<file path="config.mk">
export PLATFORM = asap7
export DESIGN_NAME = alu_seq_ctrl
export DESIGN_NICKNAME = d
export VERILOG_FILES = /design/src/rtl/alu_seq_pkg.sv /design/src/rtl/alu_seq_decode.sv /design/src/rtl/alu_seq_ctrl.sv
export SDC_FILE = /design/constraint.sdc
export NUM_CORES = 1
export LEC_CHECK = 0
export BUFFER_PORTS_ARGS = -buffer_cell BUFx2_ASAP7_75t_R
export CAP_MARGIN = 10
export CORE_ASPECT_RATIO = 0.75
export CORE_UTILIZATION = 44
export CORNER = WC
export CTS_CLUSTER_DIAMETER = 5
export DETAILED_ROUTE_END_ITERATION = 8
export HOLD_SLACK_MARGIN = 5.0
export PLACE_DENSITY = 0.73
export SYNTH_ARGS = -nofsm -noshare
export SYNTH_HDL_FRONTEND = slang
export SYNTH_SLANG_ARGS = --single-unit
</file>
<file path="constraint.sdc">
# times in ps, capacitances in fF
create_clock -name clk -period 320 [get_ports clk]
set_clock_uncertainty 5 [all_clocks]
set_input_delay 48 -clock clk [delete_from_list [all_inputs] [get_ports clk]]
set_output_delay 48 -clock clk [all_outputs]
set_load 10 [all_outputs]
</file>
<file path="src/rtl/alu_seq_pkg.sv">
// rtl/alu_seq_pkg.sv - shared encodings, state type and PSR bit positions for the ALU sequencer
package alu_seq_pkg;

  localparam logic [7:0] OP_NOP  = 8'h00;
  localparam logic [7:0] OP_ADDU = 8'h06;
  localparam logic [7:0] OP_MOV  = 8'h0D;

  // Shift class; the 4-bit patterns are opcode-only matches (opext is don't-care)
  localparam logic [7:0] OP_LSH   = 8'h84;
  localparam logic [3:0] OPC_LSHX = 4'h8;
  localparam logic [7:0] OP_RSH   = 8'h0E;
  localparam logic [3:0] OPC_RSHI = 4'hE;
  localparam logic [7:0] OP_SHA1  = 8'hA1;
  localparam logic [7:0] OP_SHA4  = 8'hA4;

  // Add-with-carry class
  localparam logic [7:0] OP_ADDC   = 8'h07;
  localparam logic [3:0] OPC_ADDCI = 4'h7;
  localparam logic [7:0] OP_ADDCU  = 8'hA5;
  localparam logic [7:0] OP_ADDCUI = 8'hA6;

  typedef enum logic [1:0] {
    IDLE = 2'd0,
    EXEC = 2'd1,
    DONE = 2'd2
  } state_t;

  localparam int PSR_C = 4;
  localparam int PSR_L = 3;
  localparam int PSR_F = 2;
  localparam int PSR_Z = 1;
  localparam int PSR_N = 0;

endpackage

</file>
<file path="src/rtl/alu_seq_decode.sv">
// rtl/alu_seq_decode.sv - classifies {opcode,opext} into shift and add-with-carry operations
module alu_seq_decode
  import alu_seq_pkg::*;
(
  input  logic [3:0] opcode,
  input  logic [3:0] opext,
  output logic       is_shift,
  output logic       is_addc
);

  logic [7:0] key;
  assign key = {opcode, opext};

  always_comb begin
    is_shift = 1'b0;
    is_addc  = 1'b0;
    if (key == OP_LSH || opcode == OPC_LSHX || key == OP_RSH || opcode == OPC_RSHI ||
        key == OP_SHA1 || key == OP_SHA4) begin
      is_shift = 1'b1;
    end else if (key == OP_ADDC || opcode == OPC_ADDCI || key == OP_ADDCU || key == OP_ADDCUI) begin
      is_addc = 1'b1;
    end
  end

endmodule

</file>
<file path="src/rtl/alu_seq_ctrl.sv">
// rtl/alu_seq_ctrl.sv - multi-cycle sequencer driving the 16-bit ALU and owning the PSR
// Optional carry-in chaining for add-with-carry ops: define ALU_SEQ_CARRY_EN.
module alu_seq_ctrl
  import alu_seq_pkg::*;
#(
  parameter int WIDTH = 16,
  parameter int CNT_W = 4
) (
  input  logic             clk,
  input  logic             reset_n,
  input  logic             start,
  input  logic [3:0]       opcode,
  input  logic [3:0]       opext,
  input  logic [WIDTH-1:0] a,
  input  logic [WIDTH-1:0] b,
  output logic             busy,
  output logic             done,
  output logic [WIDTH-1:0] result,
  output logic [4:0]       psr,
  output logic [WIDTH-1:0] alu_a,
  output logic [WIDTH-1:0] alu_b,
  output logic [3:0]       alu_opcode,
  output logic [3:0]       alu_opext,
  input  logic [WIDTH-1:0] alu_s,
  input  logic [4:0]       alu_clfzn
);

`ifdef ALU_SEQ_CARRY_EN
  localparam bit CARRY_EN = 1'b1;
`else
  localparam bit CARRY_EN = 1'b0;
`endif

  state_t           state, state_nx;
  logic [3:0]       op_code, op_ext;
  logic [WIDTH-1:0] work_a, op_b;
  logic [CNT_W-1:0] pcnt;
  logic             carry_mode, pass1_c, pass1_f;
  logic             is_shift, is_addc;
  logic [CNT_W-1:0] shamt;

  assign shamt = b[CNT_W-1:0];

  alu_seq_decode u_decode (
    .opcode  (opcode),
    .opext   (opext),
    .is_shift(is_shift),
    .is_addc (is_addc)
  );

  always_comb begin
    state_nx = state;
    case (state)
      IDLE:    if (start) state_nx = EXEC;
      EXEC:    if (pcnt == CNT_W'(1)) state_nx = DONE;
      DONE:    state_nx = IDLE;
      default: state_nx = IDLE;
    endcase
  end

  always_ff @(posedge clk) begin
    if (!reset_n) begin
      state      <= IDLE;
      op_code    <= 4'h0;
      op_ext     <= 4'h0;
      work_a     <= '0;
      op_b       <= '0;
      pcnt       <= '0;
      carry_mode <= 1'b0;
      pass1_c    <= 1'b0;
      pass1_f    <= 1'b0;
      result     <= '0;
      psr        <= 5'b0;
    end else begin
      state <= state_nx;
      case (state)
        IDLE: if (start) begin
          work_a     <= a;
          op_b       <= b;
          op_code    <= opcode;
          op_ext     <= opext;
          carry_mode <= 1'b0;
          pcnt       <= CNT_W'(1);
          // A zero-length shift becomes a single MOV pass so the result is A
          if (is_shift && shamt == '0) begin
            {op_code, op_ext} <= OP_MOV;
          end else if (is_shift) begin
            pcnt <= shamt;
          end else if (CARRY_EN && is_addc && psr[PSR_C]) begin
            carry_mode <= 1'b1;
            pcnt       <= CNT_W'(2);
          end
        end
        EXEC: begin
          work_a <= alu_s;
          pcnt   <= pcnt - 1'b1;
          if (carry_mode && pcnt == CNT_W'(2)) begin
            pass1_c <= alu_clfzn[PSR_C];
            pass1_f <= alu_clfzn[PSR_F];
          end
          if (pcnt == CNT_W'(1)) begin
            result <= alu_s;
            if (carry_mode) begin
              psr <= {pass1_c | alu_clfzn[PSR_C], 1'b0, pass1_f, alu_clfzn[PSR_Z], 1'b0};
            end else begin
              psr <= alu_clfzn;
            end
          end
        end
        default: ;
      endcase
    end
  end

  always_comb begin
    alu_a      = '0;
    alu_b      = '0;
    alu_opcode = 4'h0;
    alu_opext  = 4'h0;
    if (state == EXEC) begin
      alu_a                 = work_a;
      alu_b                 = op_b;
      {alu_opcode, alu_opext} = {op_code, op_ext};
      // Second pass of a carried add folds the carry in as +1
      if (carry_mode && pcnt == CNT_W'(1)) begin
        alu_b                 = WIDTH'(1);
        {alu_opcode, alu_opext} = OP_ADDU;
      end
    end
  end

  assign busy = (state != IDLE);
  assign done = (state == DONE);

endmodule

</file>
==> impl_results.md, run 1 <==
* Status: finished, violations left
* Failing checks: negative setup slack
* Async set or reset register ratio after synthesis at 0
* Synthesized area at 54.2 µm²
* Ports at 127
* Die footprint at 172 µm²
* Post-DP HPWL at 897 µm
* # rows at 35
* Switching Power at 183 µW
* Fin. Hold Viols at 0
* Post-route setup slack at -110 ps
* Max cap viols at 0
* CTS Buffer Depth at 2
* Top post-synthesis cells by area: DFFHQNx1 36%, OA211x2 13%, BUFx2 8.5%, AO21x1 6.5%, NAND2x1 5.0%
* Drt pass-1 iters at 4
* Hold path cells at 2
* Starting Density at 0.450
* Sequential power share at 0.408
* Port Buf Inserts at 126
* Nets@finish at 646
* Die height at 11.6 µm
* Pre-CTS WS at -46.9 ps
* Top-area cell type share of the netlist area at 0.360
* 1st-iter DRT viols at 156
* Mean number of vias per cell at 6.65
* CTS Sinks at 67
* Sequential share of the synthesized area at 0.360
* Flops & latches, synth at 67
* Dpl cell area at 63.6 µm²
* Core area at 120 µm²
* Internal at 383 µW
* Worst setup path class: register to output port
* Yosys warning count at 1
* Post-route cell area at 72.0 µm²
* Sw Share at 0.323
* Pleak at 1050 nW
* Largest area contributor in the synthesized netlist: DFFHQNx1
* Number of H-tree levels at 3
* Gr ovfl total at 0
* Final Setup Violations at 108
* Synth Flop Type: DFFHQNx1
* Worst hold start: opext[3]
* PwrDens at 7890 nW/µm²
* DR vias at 4,363
* CTS Buf Count at 9
* DRT antenna net count at 0
* Syn Area/Cell at 0.119 µm²
* Share of layout cells above drive strength 1 at 0.623
* RSZ-0062 raised after global routing: true
* Reg2Reg Depth at 8
* Total GRT Usage at 0.0904
* Ant. Diodes at 0
* Max-slew violation count at 0
* Worst EP required at 267 ps
* Worst-margin pin slew at 129 ps
* Worst setup EP type: output port
* Clk root buf: BUFx4
* Die width at 14.8 µm
* R2r endpoint: pcnt[2]
* Count leader, synth: DFFHQNx1
* Placer Congestion at 0.543
* Minimum clock period at 430 ps
* CTS clock-pin slew for the worst setup and hold paths at 29 ps
* Critical Path Fanout Max at 6
* Vias in the first global route at 4,183
* First-pass GRT wire length at 1980 µm
* Final period util at 1.34
* IR drop worst, VDD at 0.00249 V
* Hold Crit Endpoint: op_ext[3]
* Slew margin rel. at 0.597
* Power Total at 568 µW
* Clk pwr share at 0.243
* Commonest cells post-synth: 67 x DFFHQNx1, 63 x BUFx2, 61 x OA211x2, 47 x INVx1, 40 x AO21x1
* FF-to-FF setup slack at -52 ps
* Combinational power share at 0.349
* Detailed Route WL at 1270 µm
* Layout area overhead at 32.8%
* Post-synthesis cell type count at 32
* FMAX at 2330 MHz
* TritonCTS clock tree: built
* DR DRC count at 0
* Min-delay worst type: input pin to register
* WP data arrival at 377 ps
* Average wire per standard cell at 1.93 µm
* Worst-Skew Late Latency at 90 ps
* Crit path launch type: register
* Mapped Nets at 519
* Largest net degree at the start of global routing at 27
* Synth Instances at 455
* Worst r2r src: state[0]
## worst max path at each step
| stage | slack, ps | end | cells after the start | from |
|---|---|---|---|---|
| after floorplan | -54 | op_ext[0] | 8 | state[1] |
| after global placement | -40 | op_b[15] | 6 | state[0] |
| after detailed placement | -47 | op_b[15] | 6 | state[0] |
| after CTS | -113 | alu_b[12] | 5 | state[0] |
| after global routing | -126 | alu_b[12] | 5 | state[0] |
| final | -110 | alu_b[12] | 5 | state[0] |
## timing repair
action / 4_1_cts / 5_1_grt
endpoints found under the setup margin: 108 / 109
endpoints found under the hold margin: 34 / 3
setup buffers: 4 / 4
hold buffers: 34 / 2
gates cloned: 4 / 3
pin swaps: 10 / 2
resized for setup: 92 / 15
## worst max-delay path, cell delays in order, from the launching register on
cell and delay, ps:
DFFHQNx1 105, INVx6 21, NAND2x2 38, BUFx10 54
NOR2x2 17, BUFx3 47
## power groups by stage
stage / Sequential, mW / Combinational (mW) / Clock (mW)
after detailed placement: 0.238 / 0.174 / 0
after global routing: 0.232 / 0.206 / 0.147
after global placement: 0.238 / 0.173 / 0
final: 0.231 / 0.198 / 0.138
after CTS: 0.231 / 0.192 / 0.140
after floorplan: 0.238 / 0.166 / 0
## routing by layer
| layer | wire length [µm] | GRT usage | up-vias | share of wire |
|---|---|---|---|---|
| M7 | 0 | 0 | - | 0 |
| M6 | 0 | 0 | 0 | 0 |
| M5 | 74 | 0.0359 | 0 | 0.058 |
| M4 | 155 | 0.0408 | 84 | 0.12 |
| M3 | 571 | 0.167 | 326 | 0.45 |
| M2 | 464 | 0.202 | 2234 | 0.37 |
| M1 | - | - | 1719 | - |
## stage by stage
| stage | utilization | instances | TNS [ps] | hold WS (ps) |
|---|---|---|---|---|
| 3_3_place_gp | 0.528 | 590 | -2926 | 94.4 |
| 5_1_grt | 0.598 | 656 | -7758 | 5.40 |
| 3_5_place_dp | 0.528 | 590 | -3373 | 95.1 |
| 4_1_cts | 0.585 | 647 | -6135 | 5.79 |
| 6_report | 0.598 | 656 | -6551 | 12.7 |
| 2_1_floorplan | - | 455 | -2487 | 96.6 |
## state kept, by name, indices dropped and copies added (netlist names)
name     count
psr          5
result      16
pcnt         4
op_b        16
work_a      16
op_ext       4
op_code      4
state        2
## layout make-up
cell class	count	area, µm²
inverter	48	2.20
tap	70	2.04
sequential	67	19.6
fill	613	48.5
multi-input combinational	241	27.3
timing repair buffer	215	19.2
clock buffer	15	1.71
## cell usage in the layout, fill, tap and decap left out, types with 3 or more instances in the layout
| cell type | n |
|---|---|
| BUFx4 | 9 |
| BUFx6f | 31 |
| OA211x2 | 61 |
| AND3x1 | 12 |
| OR3x1 | 12 |
| AND3x2 | 3 |
| AO21x1 | 40 |
| BUFx3 | 39 |
| AND3x4 | 13 |
| NAND2x1 | 29 |
| DFFHQNx1 | 66 |
| NAND2x2 | 4 |
| OA21x2 | 4 |
| AND2x2 | 3 |
| NOR2x2 | 22 |
| INVx1 | 45 |
| OR2x2 | 12 |
| BUFx2 | 140 |
| BUFx10 | 3 |
| NOR2x1 | 4 |
| BUFx4f | 5 |
| AO32x1 | 5 |
## cells by family after synthesis
group	after synthesis	share of synthesized area
AOI/OAI and AO/OA	118	0.240
xor gates and xnor gates	3	0.00914
buffers and inverters	148	0.194
DFF	67	0.360
and+or+nand+nor	119	0.197
Note: power is estimated with default switching activity, not from simulation.
==> run 2: changes to the inputs <==
--- a/config.mk
+++ b/config.mk
@@ -12,8 +12,9 @@
 export CORNER = WC
 export CTS_CLUSTER_DIAMETER = 5
 export DETAILED_ROUTE_END_ITERATION = 8
-export HOLD_SLACK_MARGIN = 5.0
+export HOLD_SLACK_MARGIN = 3.0
 export PLACE_DENSITY = 0.73
+export SKIP_CTS_REPAIR_TIMING = 1
 export SYNTH_ARGS = -nofsm -noshare
 export SYNTH_HDL_FRONTEND = slang
 export SYNTH_SLANG_ARGS = --single-unit
==> run 2 against run 1 <==
Effect of this change: critical endpoint is now alu_b[7]; the run still ends with negative setup slack unresolved; critical path depth did not move; die area did not move; critical path type unchanged; maximum frequency fell by 0.14%; largest power group unchanged; sequential power barely moved; flip-flop and latch count did not move; worst setup slack got worse by 0.62 ps; count of clock-buffer cells in the layout did not move; power barely moved; final cell count fell by 0.91%; highest routed layer unchanged; design area did not move; register-to-register slack got worse by 10 ps.
==> impl_results.md, run 2 (synthesized netlist as in run 1, its figures left out) <==
* Status: finished, violations left (unchanged)
* Failing checks: negative setup slack (unchanged)
* Die footprint at 172 µm² (unchanged)
* Switching Power at 183 µW (about the same)
* Post-route setup slack at -111 ps (was -110 ps)
* Most used cell, CP: BUFx6f
* Ant. Diodes at 0 (unchanged)
* Worst setup EP type: output port (unchanged)
* CTS Buf Count at 9 (unchanged)
* Pleak at 1060 nW (was 1050 nW)
* Layout Utilization at 0.598 (unchanged)
* Total GRT Usage at 0.0840 (was 0.0904)
* Max-slew violation count at 0 (unchanged)
* DRT antenna net count at 0 (unchanged)
* Hold path cells at 2 (unchanged)
* Die height at 11.6 µm (unchanged)
* Drt pass-1 iters at 4 (unchanged)
* Crit path launch type: register (unchanged)
* Max cap viols at 0 (unchanged)
* Worst-Skew Late Latency at 89 ps (was 90 ps)
* Commonest non-fill, non-tap cell in the layout: BUFx2 (unchanged)
* Vias in the first global route at 3,899 (was 4,183)
* Minimum clock period at 431 ps (was 430 ps)
* DR DRC count at 0 (unchanged)
* Average wire per standard cell at 1.92 µm (was 1.93 µm)
* Layout fillers at 628 (was 613)
* FMAX at 2320 MHz (was 2330 MHz)
* Worst EP required at 267 ps (about the same)
* CTS Buffer Depth at 2 (unchanged)
* CP Cell Sequence: INVx6 -> NAND2x2 -> BUFx6f -> NOR2x2 -> BUFx6f (was INVx6 -> NAND2x2 -> BUFx10 -> NOR2x2 -> BUFx3)
* Regs by FF count: op_b: 16 flops, result: 16 flops, work_a: 16 flops (unchanged)
* Critical Path Fanout Max at 6 (unchanged)
* Commonest cells after routing, fill and taps aside: 140 x BUFx2, 66 x DFFHQNx1, 61 x OA211x2, 46 x INVx1, 40 x AO21x1 (was 140 x BUFx2, 66 x DFFHQNx1, 61 x OA211x2, 45 x INVx1, 40 x AO21x1)
* PwrDens at 7890 nW/µm² (about the same)
* 1st-iter DRT viols at 114 (was 156)
* Final Setup Violations at 108 (unchanged)
* Mean number of vias per cell at 6.64 (was 6.65)
* Share of layout cells above drive strength 1 at 0.622 (was 0.623)
* Ports at 127 (unchanged)
* Placer Congestion at 0.543 (unchanged)
* Worst setup path class: register to output port (unchanged)
* Port Buf Inserts at 126 (unchanged)
* CTS Sinks at 67 (unchanged)
* Detailed Route WL at 1250 µm (was 1270 µm)
* CP peak stage delay at 105 ps (about the same)
* # rows at 35 (unchanged)
* Largest net degree at the start of global routing at 27 (unchanged)
* DR vias at 4,317 (was 4,363)
* Layout area overhead at 32.8% (unchanged)
* Slew margin rel. at 0.605 (was 0.597)
* RSZ-0062 raised after global routing: true (unchanged)
* Final period util at 1.35 (was 1.34)
* Core area at 120 µm² (unchanged)
* Sequential power share at 0.408 (about the same)
* Gr ovfl total at 0 (unchanged)
* Worst-margin pin slew at 126 ps (was 129 ps)
* Die width at 14.8 µm (unchanged)
* Number of H-tree levels at 3 (unchanged)
* Nets@finish at 640 (was 646)
* Sw Share at 0.323 (about the same)
* Reg2Reg Depth at 6 (was 8)
* Worst path slowest cell: DFFHQNx1 (unchanged)
* Min-delay worst type: input pin to register (unchanged)
* IR drop worst, VDD at 0.00249 V (about the same)
* TritonCTS clock tree: built (unchanged)
* CTS clock-pin slew for the worst setup and hold paths at 33 ps (was 29 ps)
* First-pass GRT wire length at 1840 µm (was 1980 µm)
* Clk root buf: BUFx4 (unchanged)
* Power Total at 567 µW (was 568 µW)
* WP data arrival at 378 ps (was 377 ps)
* Clk pwr share at 0.243 (about the same)
* Post-DP HPWL at 897 µm (unchanged)
* Combinational power share at 0.349 (about the same)
* Internal at 383 µW (about the same)
* Fin. Hold Viols at 0 (unchanged)
* Starting Density at 0.450 (unchanged)
run 2: power groups by stage:
stage | combinational [mW] | clock [mW] | sequential (mW)
finish | 0.198 | 0.138 | 0.232
global route | 0.205 | 0.147 | 0.232
CTS | 0.175 | 0.140 | 0.231
detailed placement | 0.174 | 0 | 0.238
global placement | 0.173 | 0 | 0.238
floorplan | 0.166 | 0 | 0.238
run 2: stage by stage:
step	worst slack, ps	instance area [µm²]	std cells	hold WS [ps]	setup TNS [ps]
6_report	-111	72.0	650	6.38	-6515
5_1_grt	-126	72.0	650	1.75	-7795
4_1_cts	-142	65.3	605	-2.76	-7551
3_5_place_dp	-46.9	63.6	590	95.1	-3373
3_3_place_gp	-39.6	63.6	590	94.4	-2926
2_1_floorplan	-54.5	58.5	455	96.6	-2487
run 2: path summary, 6_finish.rpt:
path              slack (ps)         end  startpoint
setup / recovery        -111    alu_b[7]    state[0]
hold / removal             6  result[15]   alu_s[15]
setup reg to reg         -63    op_b[15]    state[0]
hold reg to reg           95   op_ext[1]   op_ext[1]
run 2: area by class of cell:
class / count / area (µm²) / share of cell area
inverter: 48 / 2.19 / 0.0304
sequential: 67 / 19.6 / 0.272
clock buffer: 15 / 1.71 / 0.0237
multi-input combinational: 241 / 27.4 / 0.380
timing repair buffer: 209 / 19.1 / 0.266
tap: 70 / 2.04 / 0.0284
run 2: layer usage:
layer  track usage  up-vias  routed length [µm]  share of wire
M7               0        -                   0              0
M6               0        0                   0              0
M5          0.0369        0                  77          0.062
M4          0.0389       84                 135           0.11
M3           0.147      293                 566           0.45
M2           0.194     2233                 471           0.38
M1               -     1707                   -              -
run 2: critical path, delay by kind of cell (launching register included):
family | cells | cell delay, ps
DFF | 1 | 105
and+or+nand+nor | 2 | 67
buffers and inverters | 3 | 115
